`config.mk`:
```
export PLATFORM = asap7
export DESIGN_NAME = mem_stage_atomic
export DESIGN_NICKNAME = d
export VERILOG_FILES = /design/src/rtl/mem_stage_atomic.sv
export SDC_FILE = /design/constraint.sdc
export NUM_CORES = 1
export LEC_CHECK = 0
export ABC_AREA = 1
export BUFFER_PORTS_ARGS = -buffer_cell BUFx4_ASAP7_75t_R
export CAP_MARGIN = 20
export CELL_PAD_IN_SITES_DETAIL_PLACEMENT = 1
export CELL_PAD_IN_SITES_GLOBAL_PLACEMENT = 2
export CORE_ASPECT_RATIO = 0.6
export CORE_MARGIN = 0.75
export CORE_UTILIZATION = 27
export CORNER = WC
export CTS_BUF_LIST = BUFx8_ASAP7_75t_R
export DETAILED_ROUTE_END_ITERATION = 12
export HOLD_SLACK_MARGIN = 10.0
export PLACE_DENSITY_LB_ADDON = 0.1
export SLEW_MARGIN = 20
export SYNTH_ARGS = -nofsm -noshare
export SYNTH_HDL_FRONTEND = slang
export SYNTH_SLANG_ARGS = --single-unit
```
`constraint.sdc`:
```
# times in ps, capacitances in fF
create_clock -name CLK -period 680 [get_ports CLK]
set_input_delay 68 -clock CLK [delete_from_list [all_inputs] [get_ports CLK]]
set_output_delay 68 -clock CLK [all_outputs]
set_load 2 [all_outputs]
```
`src/rtl/mem_stage_atomic.sv`:
```
// MEM-stage access sequencer: issues dcache requests for the EX/MEM access,
// holds the LL/SC link register and resolves SC success or failure.
module mem_stage_atomic #(
    parameter int LINK_LSB = 2,
    parameter int ADDR_W   = 32
) (
    input  logic              CLK,
    input  logic              nRST,
    input  logic              dmemren,
    input  logic              dmemwen,
    input  logic              datomic,
    input  logic [ADDR_W-1:0] dmemaddr,
    input  logic [ADDR_W-1:0] dmemstore,
    input  logic              dhit,
    input  logic              ccinv,
    input  logic [ADDR_W-1:0] ccsnoopaddr,
    output logic              dcache_ren,
    output logic              dcache_wen,
    output logic [ADDR_W-1:0] dcache_addr,
    output logic [ADDR_W-1:0] dcache_store,
    output logic              mem_stall,
    output logic [ADDR_W-1:0] sc_rdat,
    output logic              link_valid,
    output logic [ADDR_W-1:0] link_addr
);

    typedef enum logic [1:0] {IDLE, WAIT, DONE} state_e;

    state_e            state_q, state_d;
    logic              link_valid_q, link_valid_d;
    logic [ADDR_W-1:0] link_addr_q, link_addr_d;
    logic              sc_ok_q, sc_ok_d;

    logic is_ll, is_sc, req, match, snoop_hit, sc_fail;
    logic ren_c, wen_c, stall_c;

    assign is_ll = dmemren & datomic;
    assign is_sc = dmemwen & datomic;
    assign req   = dmemren | dmemwen;

    // Block-granular compares: low LINK_LSB bits are shifted out of the XOR.
    assign match     = ((dmemaddr ^ link_addr_q) >> LINK_LSB) == '0;
    assign snoop_hit = ccinv && (((ccsnoopaddr ^ link_addr_q) >> LINK_LSB) == '0);
    assign sc_fail   = is_sc & ~(link_valid_q & match);

    always_comb begin
        // NOTE: every always_comb target gets a default first so no path infers a latch.
        state_d      = state_q;
        link_valid_d = link_valid_q & ~snoop_hit;
        link_addr_d  = link_addr_q;
        sc_ok_d      = sc_ok_q;
        ren_c        = 1'b0;
        wen_c        = 1'b0;
        stall_c      = 1'b0;

        unique case (state_q)
            IDLE: begin
                if (req) begin
                    stall_c = 1'b1;
                    if (sc_fail) begin
                        sc_ok_d      = 1'b0;
                        link_valid_d = 1'b0;
                        state_d      = DONE;
                    end else begin
                        ren_c   = dmemren;
                        wen_c   = dmemwen;
                        state_d = WAIT;
                    end
                end
            end
            WAIT: begin
                stall_c = 1'b1;
                ren_c   = dmemren;
                wen_c   = dmemwen;
                // An invalidation of the linked block aborts an in-flight SC before its write lands.
                if (is_sc && snoop_hit) begin
                    wen_c        = 1'b0;
                    sc_ok_d      = 1'b0;
                    link_valid_d = 1'b0;
                    state_d      = DONE;
                end else if (dhit) begin
                    state_d = DONE;
                    if (is_ll) begin
                        link_valid_d = 1'b1;
                        link_addr_d  = dmemaddr;
                    end else if (is_sc) begin
                        sc_ok_d      = 1'b1;
                        link_valid_d = 1'b0;
                    end else if (dmemwen && match) begin
                        link_valid_d = 1'b0;
                    end
                end
            end
            DONE:    state_d = IDLE;
            default: state_d = IDLE;
        endcase
    end

    always_ff @(posedge CLK or negedge nRST) begin
        if (!nRST) begin
            state_q      <= IDLE;
            link_valid_q <= 1'b0;
            link_addr_q  <= '0;
            sc_ok_q      <= 1'b0;
        end else begin
            // NOTE: sequential state uses non-blocking assignments so all registers update together.
            state_q      <= state_d;
            link_valid_q <= link_valid_d;
            link_addr_q  <= link_addr_d;
            sc_ok_q      <= sc_ok_d;
        end
    end

    // Request outputs are forced low while reset is held, even with EX/MEM inputs still present.
    assign dcache_ren   = ren_c & nRST;
    assign dcache_wen   = wen_c & nRST;
    assign mem_stall    = stall_c & nRST;
    assign dcache_addr  = nRST ? dmemaddr : '0;
    assign dcache_store = nRST ? dmemstore : '0;
    assign sc_rdat      = {{(ADDR_W-1){1'b0}}, sc_ok_q};
    assign link_valid   = link_valid_q;
    assign link_addr    = link_addr_q;

endmodule

```
# [Yosys cells after proc, flatten, opt, wreduce, memory -nomap -nowiden]
# Cells that the tools add are included.
[word_totals] output_inout_bits=132 wordCells=65 register_bits=36
[op_classes] mux=31 n_reduce_logical=10 n_bitwise=14 n_eq_ne=6
[ops] operator="zero test 32 bit" n=2
[ops] operator="two-way mux 32 bit" n=2
[ops] operator="bitwise XOR 32 bit" n=2
[ops] operator="two-way mux 1 bit" n=19
[ops] operator="one-hot mux 1 bit (2 select lines)" n=5
[ops] operator="inequality test 3 bit, second input constant" n=3
[ops] operator="bitwise AND 1 bit" n=8
[ops] operator="two-way mux 2 bit" n=4
[ops] operator="AND reduction 6 bit" n=1
[ops] operator="inequality test 2 bit, second input constant" n=2
[ops] operator="one-hot mux 2 bit (2 select lines)" n=1
[ops] operator="AND reduction 4 bit" n=1
[ops] operator="logical AND 1 bit" n=3
[ops] operator="inverter 1 bit" n=3
[ops] operator="equality test 2 x 1 -> 1 bit, second input constant" n=1
[ops] operator="zero test 2 bit" n=1
[ops] operator="AND reduction 2 bit" n=1
[ops] operator="nonzero test 2 bit" n=1
[ops] operator="bitwise OR 1 bit" n=1

# [Longest topological paths before layout]
# Gate-level depths: netlist (run 1).
[depth] ltp_word=11 mapped_depth=14

# [Least setup slack after synthesis (run 1)]
# OpenSTA, ideal clock, no wires.
[synth_path] kind="reg2reg" start="reg link_addr_q[2] (netlist: link_addr[2])" end="reg link_addr_q[25] (netlist: link_addr[25])" setup_ps=36.7 path_slack_ps=172.6 arrival_ps=470.7 n_path_buf=2 required_time_ps=643.3 stages_incl_launch_ff=15 path_cell_list="DFFASRHQNx1 -> NOR2x1 -> NOR2x1 -> NAND2x1 -> NOR2x1 -> NAND2x1 -> NOR2x1 -> AOI21x1 -> NOR2x2 -> INVx3 -> NAND2x2 -> OR2x2 -> BUFx12f -> BUFx12f -> OAI21x1"
[synth_between] elab_chain_len=6
[synth_lines] item="start, declared" line="31" source="logic [ADDR_W-1:0] link_addr_q, link_addr_d;"
[synth_lines] item="start signal, assigned" line="109" source="link_addr_q <= link_addr_d;"
[synth_lines] item="bitwise XOR 32 bit" line="43" source="assign snoop_hit = ccinv && (((ccsnoopaddr ^ link_addr_q) >> LINK_LSB) == '0);"
[synth_lines] item="zero test 32 bit" line="43"
[synth_lines] item="logical AND 1 bit" line="43"
[synth_lines] item="logical AND 1 bit" line="76" source="if (is_sc && snoop_hit) begin"
[synth_lines] item="inverter 1 bit (no line)"
[synth_lines] item="AND reduction 4 bit (no line)"
# No other way between the ends.
# A chain may end at the register's enable or synchronous reset.

# [Worst setup path after layout (run 1)]
[layout_path] start="reg link_addr_q[24] (netlist: link_addr[24])" end="out dcache_wen"
[layout_between] elab_chain_len=9
[layout_lines] item="bitwise XOR 32 bit" line="42" source="assign match = ((dmemaddr ^ link_addr_q) >> LINK_LSB) == '0;"
[layout_lines] item="zero test 32 bit" line="42"
[layout_lines] item="bitwise AND 1 bit" line="44" source="assign sc_fail = is_sc & ~(link_valid_q & match);"
[layout_lines] item="inverter 1 bit" line="44"
[layout_lines] item="bitwise AND 1 bit" line="44"
[layout_lines] item="two-way mux 1 bit" line="60" source="if (sc_fail) begin"
[layout_lines] item="two-way mux 1 bit" line="58" source="if (req) begin"
[layout_lines] item="one-hot mux 1 bit (2 select lines) *" line="56" source="unique case (state_q)"
[layout_lines] item="bitwise AND 1 bit *" line="116" source="assign dcache_wen = wen_c & nRST;"
[layout_lines] item="end, declared" line="18" source="output logic dcache_wen,"
# Mark *: on every way between the ends. The rest lies on a longest branch, timed or not.

==> impl_metrics.json, run 1 <==
{
  "outcome": "finished clean",
  "drt_first_iter_violations": 58,
  "dr_wl_m4_um": 154,
  "synth_area_leaders": "DFFASRHQNx1 (26%), OAI21x1 (15%), AND2x2 (12%)",
  "drtPass1Iterations": 2,
  "root_buffer": "BUFx8",
  "vias_per_cell": 5.77,
  "path_clk_slew_ps": 23,
  "grt_pass1_vias": 4479,
  "worstPathRequired_ps": 612,
  "synth_simple_gate_area_share_pct": 28.4,
  "p_sw_uw": 172,
  "cts_hold_buffers": 0,
  "r2r_end": "link_addr[26]",
  "setup-violations-final": 0,
  "fin_crit_sh_pct": 89.1,
  "cp_data_arrival_time_ps": 538,
  "post_synth_xor_area_fraction_pct": 13.5,
  "max_stage_delay_ps": 118,
  "hold_depth": 3,
  "worstHoldStart": "dmemaddr[0]",
  "hold_viol": 0,
  "antenna_cells": 0,
  "p_leak_uw": 0.901,
  "worstReg2RegStart": "link_addr[24]",
  "cts.repair.resized": 0,
  "grt_max_degree": 74,
  "clockBufferDepth": 2,
  "die_area_um2": 244,
  "syn_area_um2": 53.5,
  "hold_path_end": "link_addr[0]",
  "wl_m2_um": 673,
  "dp_hpwl_um": 1300,
  "postCtsSetupBuffers": 0,
  "portBuffers": 201,
  "critPathKind": "register to output port",
  "fin_nets": 789,
  "cp_num_cells": 11,
  "critPathTopFamily": "simple AND/OR/NAND/NOR gates",
  "critPathSlowestCell": "DFFASRHQNx1",
  "die_x_um": 19.7,
  "clockPowerShare_pct": 10.1,
  "layout_commonest_cell": "BUFx4",
  "relSlewSlack_pct": 36.6,
  "post_drt_wl_per_cell_um": 2.02,
  "hold_class": "input pin to register",
  "ant_nets": 0,
  "ys.flop_type": "DFFASRHQNx1",
  "place_congestion": 0.543,
  "sw_frac_of_total_pct": 41.6,
  "critical_path.most_common_cell": "NOR2x1",
  "finalMaxSlewViolations": 0,
  "cts_sinks": 36,
  "synth_top_area_share_pct": 25.5,
  "critPathLaunchType": "register",
  "ys_ff_latch": 36,
  "syn_avg_cell_area_um2": 0.117,
  "synth_compound_area_share_pct": 18.2,
  "drt_wl_total_um": 1550,
  "h-tree-depth": 2,
  "dpl_cell_area_um2": 75.2,
  "synth_comb_area_leader": "simple AND/OR/NAND/NOR gates",
  "yosys_warnings": 1,
  "fin_area_um2": 76.3,
  "cts_tree": "done",
  "core-area_um2": 196,
  "start_util_pct": 27.3,
  "grt_overflow": 0,
  "ys_types": 25,
  "holdWs_ps": 37.8,
  "track_usage_pct": 7.63,
  "cap_violations": 0,
  "skew_ps": 3.61,
  "power.density_nw_per_um2": 5440,
  "crit_buf_inv": 2,
  "power_frac_seq_pct": 26.3,
  "worst_pin_slew_ps": 203,
  "r2r_cells": 13,
  "wl_m3_um": 631,
  "layout_min_cycle_time_ps": 606,
  "async_flop_share_pct": 100,
  "yosys.area_share.adder_pct": 0,
  "syn_to_final_growth_pct": 42.8,
  "pwr-share-comb_pct": 63.7,
  "io_pins": 235,
  "drc": 0,
  "final_cell_mix": "BUFx4 (201), AND2x2 (74), INVx1 (73)",
  "rows": 40,
  "drive_gt1_share_pct": 49.8,
  "vias": 4426,
  "critical_path.cell_chain": "NOR2x1 > NOR2x1 > NAND2x1 > NOR2x1 > NAND2x1 > NOR2x1 > AOI21x1 > NOR2x2 > INVx3 > OA21x2 > BUFx4",
  "synth_cells": 457,
  "critPathCaptureType": "output port",
  "ff2ff_setup_slack_ps": 79,
  "rsz0062_at_grt": "no",
  "tns_ps": 0,
  "grt_pass1_wl_um": 2300,
  "final_util_pct": 39.0,
  "clock.fmax_mhz": 1650,
  "synth_largest_area_cell": "DFFASRHQNx1",
  "die_y_um": 12.4,
  "cts_made_buffers": 5,
  "p_int_uw": 242,
  "ys_seq_area_share_pct": 25.5,
  "clk_latency_ps": 69,
  "cp_max_fo": 4,
  "peakVddDrop_v": 0.00126
}
[cell usage after synthesis, types with 2 or more instances]
master and instances:
AO21x1 2, DFFASRHQNx1 36, OA21x2 2, XNOR2x2 22, OAI21x1 70, BUFx12f 4, XOR2x2 23, AOI21x1 4
BUFx2 46, AOI22x1 4, OR2x2 2, AND3x1 6, NOR2x1 50, INVx1 72, NAND3x1 4, NAND2x1 28
AND2x2 74
[state kept, by name, indices dropped and copies added (netlist names)]
signal      cells
link_valid      1
link_addr      32
sc_ok_q         1
state_q         2
[per-layer routing]
metal | global-route usage, % | part of all wire (%)
M7 | 0 | 0
M6 | 0 | 0
M5 | 2.52 | 5.9
M4 | 3.68 | 9.9
M3 | 13.2 | 41
M2 | 18.2 | 43
[power groups by stage]
stage / Combinational (uW) / Sequential, uW / Clock (uW)
finish: 264 / 109 / 41.8
global route: 279 / 112 / 44.6
CTS: 268 / 110 / 42.7
detailed placement: 267 / 111 / 0
global placement: 265 / 110 / 0
floorplan: 193 / 105 / 0
[kinds of logic after synthesis]
kind of cell,after synthesis
simple gates,168
compound gates,83
flops,36
other cells,2
xor+xnor,45
buf+inv,123
[worst min-delay path, cell delays in order]
cell and delay, ps:
BUFx4 34, INVx1 15, OAI21x1 13
[worst max-delay path by stage]
stage	start	to	slack [ps]
CTS	link_addr[25]	dcache_wen	84
global placement	link_addr[24]	link_addr[16]	92
detailed placement	link_addr[24]	link_addr[16]	90
floorplan	link_addr[2]	link_addr[25]	173
global route	link_addr[24]	link_addr[16]	59
finish	link_addr[24]	dcache_wen	74
[final cells by class]
cell class | count | area (um^2)
well taps | 80 | 2.33
tie cells | 67 | 2.93
clock inverters | 2 | 0.0875
inverters | 73 | 3.24
fillers | 1289 | 120
flip-flops and latches | 36 | 13.6
clock buffers | 6 | 1.05
multi-input cells | 296 | 32.1
repair buffers | 207 | 21.0
[per-stage QoR]
step,cells,worst slack [ps],power (uW)
floorplan,522,173,298
global placement,759,92.4,375
detailed placement,759,90.4,378
global route,767,58.6,435
CTS,767,83.5,420
finish,767,74.4,415
Note: power is estimated with default switching activity, not from simulation.
==> run 2: changes to the inputs <==
--- a/config.mk
+++ b/config.mk
@@ -17,7 +17,7 @@
 export CTS_BUF_LIST = BUFx8_ASAP7_75t_R
 export DETAILED_ROUTE_END_ITERATION = 12
 export HOLD_SLACK_MARGIN = 10.0
-export PLACE_DENSITY_LB_ADDON = 0.1
+export PLACE_DENSITY_LB_ADDON = 0.15
 export SLEW_MARGIN = 20
 export SYNTH_ARGS = -nofsm -noshare
 export SYNTH_HDL_FRONTEND = slang
==> run 2 against run 1 <==
  * Clock skew increased by 0.76 ps
  * Hold slack got worse by 9.8 ps
  * Register-to-register slack improved by 15 ps
  * Sequential power about the same
  * Highest routed layer unchanged
==> impl_metrics.json, run 2 (same netlist as run 1, synthesis figures left out) <==
{
  "ant_nets": 0,
  "worstPathRequired_ps": 612,
  "critical_path.cell_chain": "INVx1 > NOR2x1 > OAI21x1 > NOR2x1 > NAND2x1 > NOR2x1 > NAND2x1 > OAI21x1 > AND3x1 > OA21x2 > BUFx4",
  "power.density_nw_per_um2": 5450,
  "drtPass1Iterations": 2,
  "cts.repair.resized": 0,
  "grt_max_degree": 70,
  "vias_per_cell": 5.74,
  "clk_latency_ps": 69,
  "place_congestion": 0.558,
  "syn_to_final_growth_pct": 44.7,
  "cts_hold_buffers": 0,
  "vias": 4413,
  "dp_hpwl_um": 1320,
  "wl_m3_um": 619,
  "grt_pass1_vias": 4480,
  "critPathSlowestCell": "DFFASRHQNx1",
  "cts_sinks": 36,
  "final_cell_mix": "BUFx4 (201), AND2x2 (74), INVx1 (71)",
  "grt_overflow": 0,
  "path_clk_slew_ps": 24,
  "drc": 0,
  "portBuffers": 201,
  "critPathLaunchType": "register",
  "post_drt_wl_per_cell_um": 2.05,
  "h-tree-depth": 2,
  "fin_crit_sh_pct": 86.7,
  "wl_m2_um": 687,
  "critical_path.most_common_cell": "NOR2x1",
  "core-area_um2": 196,
  "antenna_cells": 0,
  "drt_first_iter_violations": 41,
  "fin_nets": 791,
  "worst_pin_slew_ps": 219,
  "cts_tree": "done",
  "relSlewSlack_pct": 31.6,
  "dr_wl_m4_um": 188,
  "peakVddDrop_v": 0.00125,
  "skew_ps": 4.37,
  "critPathCaptureType": "output port",
  "max_stage_delay_ps": 116,
  "clock.fmax_mhz": 1700,
  "start_util_pct": 27.3,
  "cts_made_buffers": 5,
  "track_usage_pct": 7.87,
  "die_area_um2": 244,
  "postCtsSetupBuffers": 0,
  "hold_class": "input pin to async pin",
  "grt_pass1_wl_um": 2380,
  "hold_viol": 0,
  "cp_data_arrival_time_ps": 521,
  "io_pins": 235,
  "outcome": "finished clean",
  "critPathKind": "register to output port",
  "tns_ps": 0,
  "setup-violations-final": 0,
  "root_buffer": "BUFx8",
  "drive_gt1_share_pct": 50.2,
  "finalMaxSlewViolations": 0,
  "p_leak_uw": 0.926,
  "holdWs_ps": 28.0,
  "layout_commonest_cell": "BUFx4",
  "rows": 40,
  "largest_reg_flops": 32,
  "die_x_um": 19.7,
  "cap_violations": 0,
  "clockBufferDepth": 2,
  "layout_min_cycle_time_ps": 589,
  "die_y_um": 12.4,
  "cp_max_fo": 4,
  "drt_wl_total_um": 1580,
  "rsz0062_at_grt": "no"
}
run 2: critical path: cells and delay by family, from the launching register on:
family / cells / cell delay [ps]
flops: 1 / 116
compound gates: 3 / 85
buf+inv: 2 / 90
simple gates: 6 / 162
run 2: layout make-up:
| type | instances | area, um^2 |
|---|---|---|
| Fill cell | 1312 | 119 |
| Multi-Input combinational cell | 296 | 32.1 |
| Timing Repair Buffer | 209 | 21.8 |
| Sequential cell | 36 | 13.6 |
| Inverter | 73 | 3.24 |
| Tie cell | 67 | 2.93 |
| Tap cell | 80 | 2.33 |
| Clock buffer | 7 | 1.22 |
| Clock inverter | 1 | 0.0729 |
run 2: worst paths after layout:
check	startpoint	slack (ps)	depth (start not counted)	to
worst max-delay path	link_addr[25]	91	11	dcache_wen
worst min-delay path	nRST	28	2	link_addr[6]
worst max register to register	link_addr[24]	94	13	link_addr[7]
worst min register to register	link_addr[1]	95	3	link_addr[1]
max in group asynchronous	nRST	507	4	link_addr[26]
min in group CLK	dmemaddr[0]	37	3	link_addr[0]
run 2: where the power goes:
part	switching (uW)	internal, uW	leakage, uW	total [uW]
sequential	28.2	80.5	0.0819	109
combinational	127	138	0.820	266
clock	18.6	27.7	0.0242	46.3
total	174	247	0.926	421
run 2: through the flow:
step | cell area [um^2] | utilization, % | worst slack (ps) | total power (uW) | cells
global route | 77.3 | 39.5 | 64.2 | 442 | 769
global placement | 75.4 | 38.5 | 91.9 | 376 | 759
floorplan | 56.3 | - | 173 | 298 | 522
finish | 77.3 | 39.5 | 90.5 | 421 | 769
CTS | 76.7 | 39.1 | 85.4 | 426 | 767
detailed placement | 75.4 | 38.5 | 89.2 | 378 | 759
run 2: routing by layer:
layer	up-vias	global-route usage (%)	part of all wire [%]
M3	299	13.1	39
M4	131	4.47	12
M5	0	2.22	5.3
M6	0	0	0
M1	1739	-	-
M7	-	0	0
M2	2244	19.2	44
==> run 3: changes to the inputs <==
==> constraint.sdc (replaced) <==
# times in ps, capacitances in fF
create_clock -name CLK -period 565 [get_ports CLK]
set_input_delay 113 -clock CLK [delete_from_list [all_inputs] [get_ports CLK]]
set_output_delay 113 -clock CLK [all_outputs]
set_load 2 [all_outputs]
==> run 3 against run 2 <==
  * The flow now finishes with violations (negative setup slack)
  * Via count is 7.1% higher
  * Cell count grew 8.5%
  * Critical endpoint unchanged
  * Clock power up 3%
  * Flip-flop and latch count is the same
  * Critical path depth fell by 1
==> impl_metrics.json, run 3 (same netlist as run 1, synthesis figures left out) <==
{
  "portBuffers": 201,
  "cts_sinks": 36,
  "path_clk_slew_ps": 26,
  "critPathKind": "register to output port",
  "clk_latency_ps": 70,
  "antenna_cells": 0,
  "crit_buf_inv": 1,
  "pwr-share-comb_pct": 68.0,
  "vias_per_cell": 5.67,
  "r2r_cells": 16,
  "clock.fmax_mhz": 1670,
  "finalWorstSetupSlack_ps": -33.7,
  "violations": "negative setup slack",
  "nFillCells": 1375,
  "die_y_um": 12.4,
  "final-seq-area_um2": 13.6,
  "grt_pass1_wl_um": 2540,
  "finalMaxSlewViolations": 0,
  "root_buffer": "BUFx8",
  "h-tree-depth": 2,
  "multi_input_area_um2": 32.2,
  "track_usage_pct": 8.40,
  "drtPass1Iterations": 4,
  "start_util_pct": 27.3,
  "fin_crit_sh_pct": 106,
  "worstPathRequired_ps": 452,
  "io_pins": 235,
  "cts_tree": "done",
  "peakVddDrop_v": 0.00154,
  "grt_overflow": 0,
  "p_int_uw": 318,
  "drc": 0,
  "p_sw_uw": 219,
  "layout_commonest_cell": "BUFx4",
  "grt_max_degree": 38,
  "power_frac_seq_pct": 23.2,
  "p_leak_uw": 1.01,
  "vias": 4725,
  "ff2ff_setup_slack_ps": 7,
  "critPathSlowestCell": "DFFASRHQNx1",
  "cts_made_buffers": 5,
  "ant_nets": 0,
  "drt_first_iter_violations": 36,
  "rows": 40,
  "cp_data_arrival_time_ps": 486,
  "critPathCaptureType": "output port",
  "largest_reg_flops": 32,
  "place_ws_ps": -5.04,
  "outcome": "finished, violations left",
  "cts_hold_buffers": 0,
  "r2r_end": "link_addr[23]",
  "grt_pass1_vias": 4960,
  "max_stage_delay_ps": 113,
  "post_drt_wl_per_cell_um": 2.03,
  "skew_ps": 5.02,
  "worstReg2RegStart": "link_addr[2]",
  "clockPowerShare_pct": 8.9,
  "core-area_um2": 196,
  "cap_violations": 0,
  "sw_frac_of_total_pct": 40.7,
  "critical_path.cell_chain": "XOR2x2 > OAI21x1 > NOR2x1 > NAND2x1 > NOR2x1 > NAND2x1 > OAI21x1 > AND3x1 > OA21x2 > BUFx6f",
  "syn_to_final_growth_pct": 54.2,
  "fin_nets": 856,
  "final_cell_mix": "BUFx4 (199), AND2x2 (74), INVx1 (72)",
  "drive_gt1_share_pct": 54.4,
  "layout_min_cycle_time_ps": 599,
  "critPathTopFamily": "simple AND/OR/NAND/NOR gates",
  "power.density_nw_per_um2": 6530,
  "clockBufferDepth": 2,
  "die_area_um2": 244,
  "critPathLaunchType": "register",
  "worst_pin_slew_ps": 168,
  "relSlewSlack_pct": 47.6,
  "die_x_um": 19.7,
  "tns_ps": -45.3,
  "dp_hpwl_um": 1400,
  "hold_class": "input pin to async pin",
  "hold_viol": 0,
  "rsz0062_at_grt": "yes",
  "setup-violations-final": 2,
  "drt_wl_total_um": 1690,
  "cp_max_fo": 4,
  "place_congestion": 0.570
}
## run 3: cell count changes in the layout (fill, tap and decap cells not counted), sizes merged
cell,delta
INV,+2
BUF,+63
## run 3: how the worst max path moves through the flow
stage / from / endpoint / slack (ps) / cells past startpoint
3_3_place_gp: dmemaddr[20] / dcache_wen / -8 / 11
5_1_grt: link_addr[16] / dcache_wen / -55 / 10
6_report: link_addr[24] / dcache_wen / -34 / 10
3_5_place_dp: dmemaddr[20] / dcache_wen / -5 / 11
2_1_floorplan: link_addr[25] / dcache_ren / 54 / 10
4_1_cts: link_addr[12] / dcache_wen / -38 / 10
## run 3: per-layer routing
metal / global-route usage (%) / routed length [um]
M7: 0 / 0
M6: 0 / 0
M5: 2.50 / 96
M4: 5.29 / 217
M3: 14.3 / 661
M2: 19.4 / 714
## run 3: what timing repair did
action                                  4_1_cts  5_1_grt
pin swaps                                    14       19
gates cloned                                  0        2
resized for setup                             4       17
endpoints found under the setup margin        2       35
setup buffers                                20        8
## run 3: worst reg2reg max path, stage by stage, from the launching register on
cell         delay [ps]
DFFASRHQNx1         106
BUFx3                43
NOR2x1               19
NOR2x1               19
NAND2x1              27
NOR2x1               22
NAND2x1              21
NOR2x1               23
AOI21x1              34
NOR2x2               26
INVx3                15
BUFx3                27
NAND2x2              15
OR2x6                50
BUFx6f               32
BUFx6f               30
OAI21x1              19
## run 3: layout make-up
class,instances,share of cell area [%]
clock inverters,3,0.212
multi-input cells,296,39.0
flip-flops and latches,36,16.6
well taps,80,2.83
inverters,73,3.93
repair buffers,274,32.8
tie cells,67,3.56
clock buffers,5,1.06
## run 3: power by group through the flow
stage                     Sequential (uW)  Clock (uW)  Combinational, uW
final                                 125        47.7                366
after global placement                130           0                331
after global routing                  128        50.8                386
after floorplan                       127           0                232
after CTS                             125        48.9                360
after detailed placement              131           0                334
## run 3: metrics by stage
| step | area [um^2] | hold slack [ps] | util, % | total power [uW] | cells |
|---|---|---|---|---|---|
| global placement | 78.3 | 95.3 | 39.9 | 461 | 797 |
| detailed placement | 78.3 | 95.3 | 39.9 | 465 | 797 |
| finish | 82.4 | 61.1 | 42.1 | 539 | 834 |
| floorplan | 56.3 | 84.8 | - | 359 | 522 |
| global route | 82.4 | 61.2 | 42.1 | 565 | 834 |
| CTS | 81.0 | 61.6 | 41.3 | 534 | 825 |
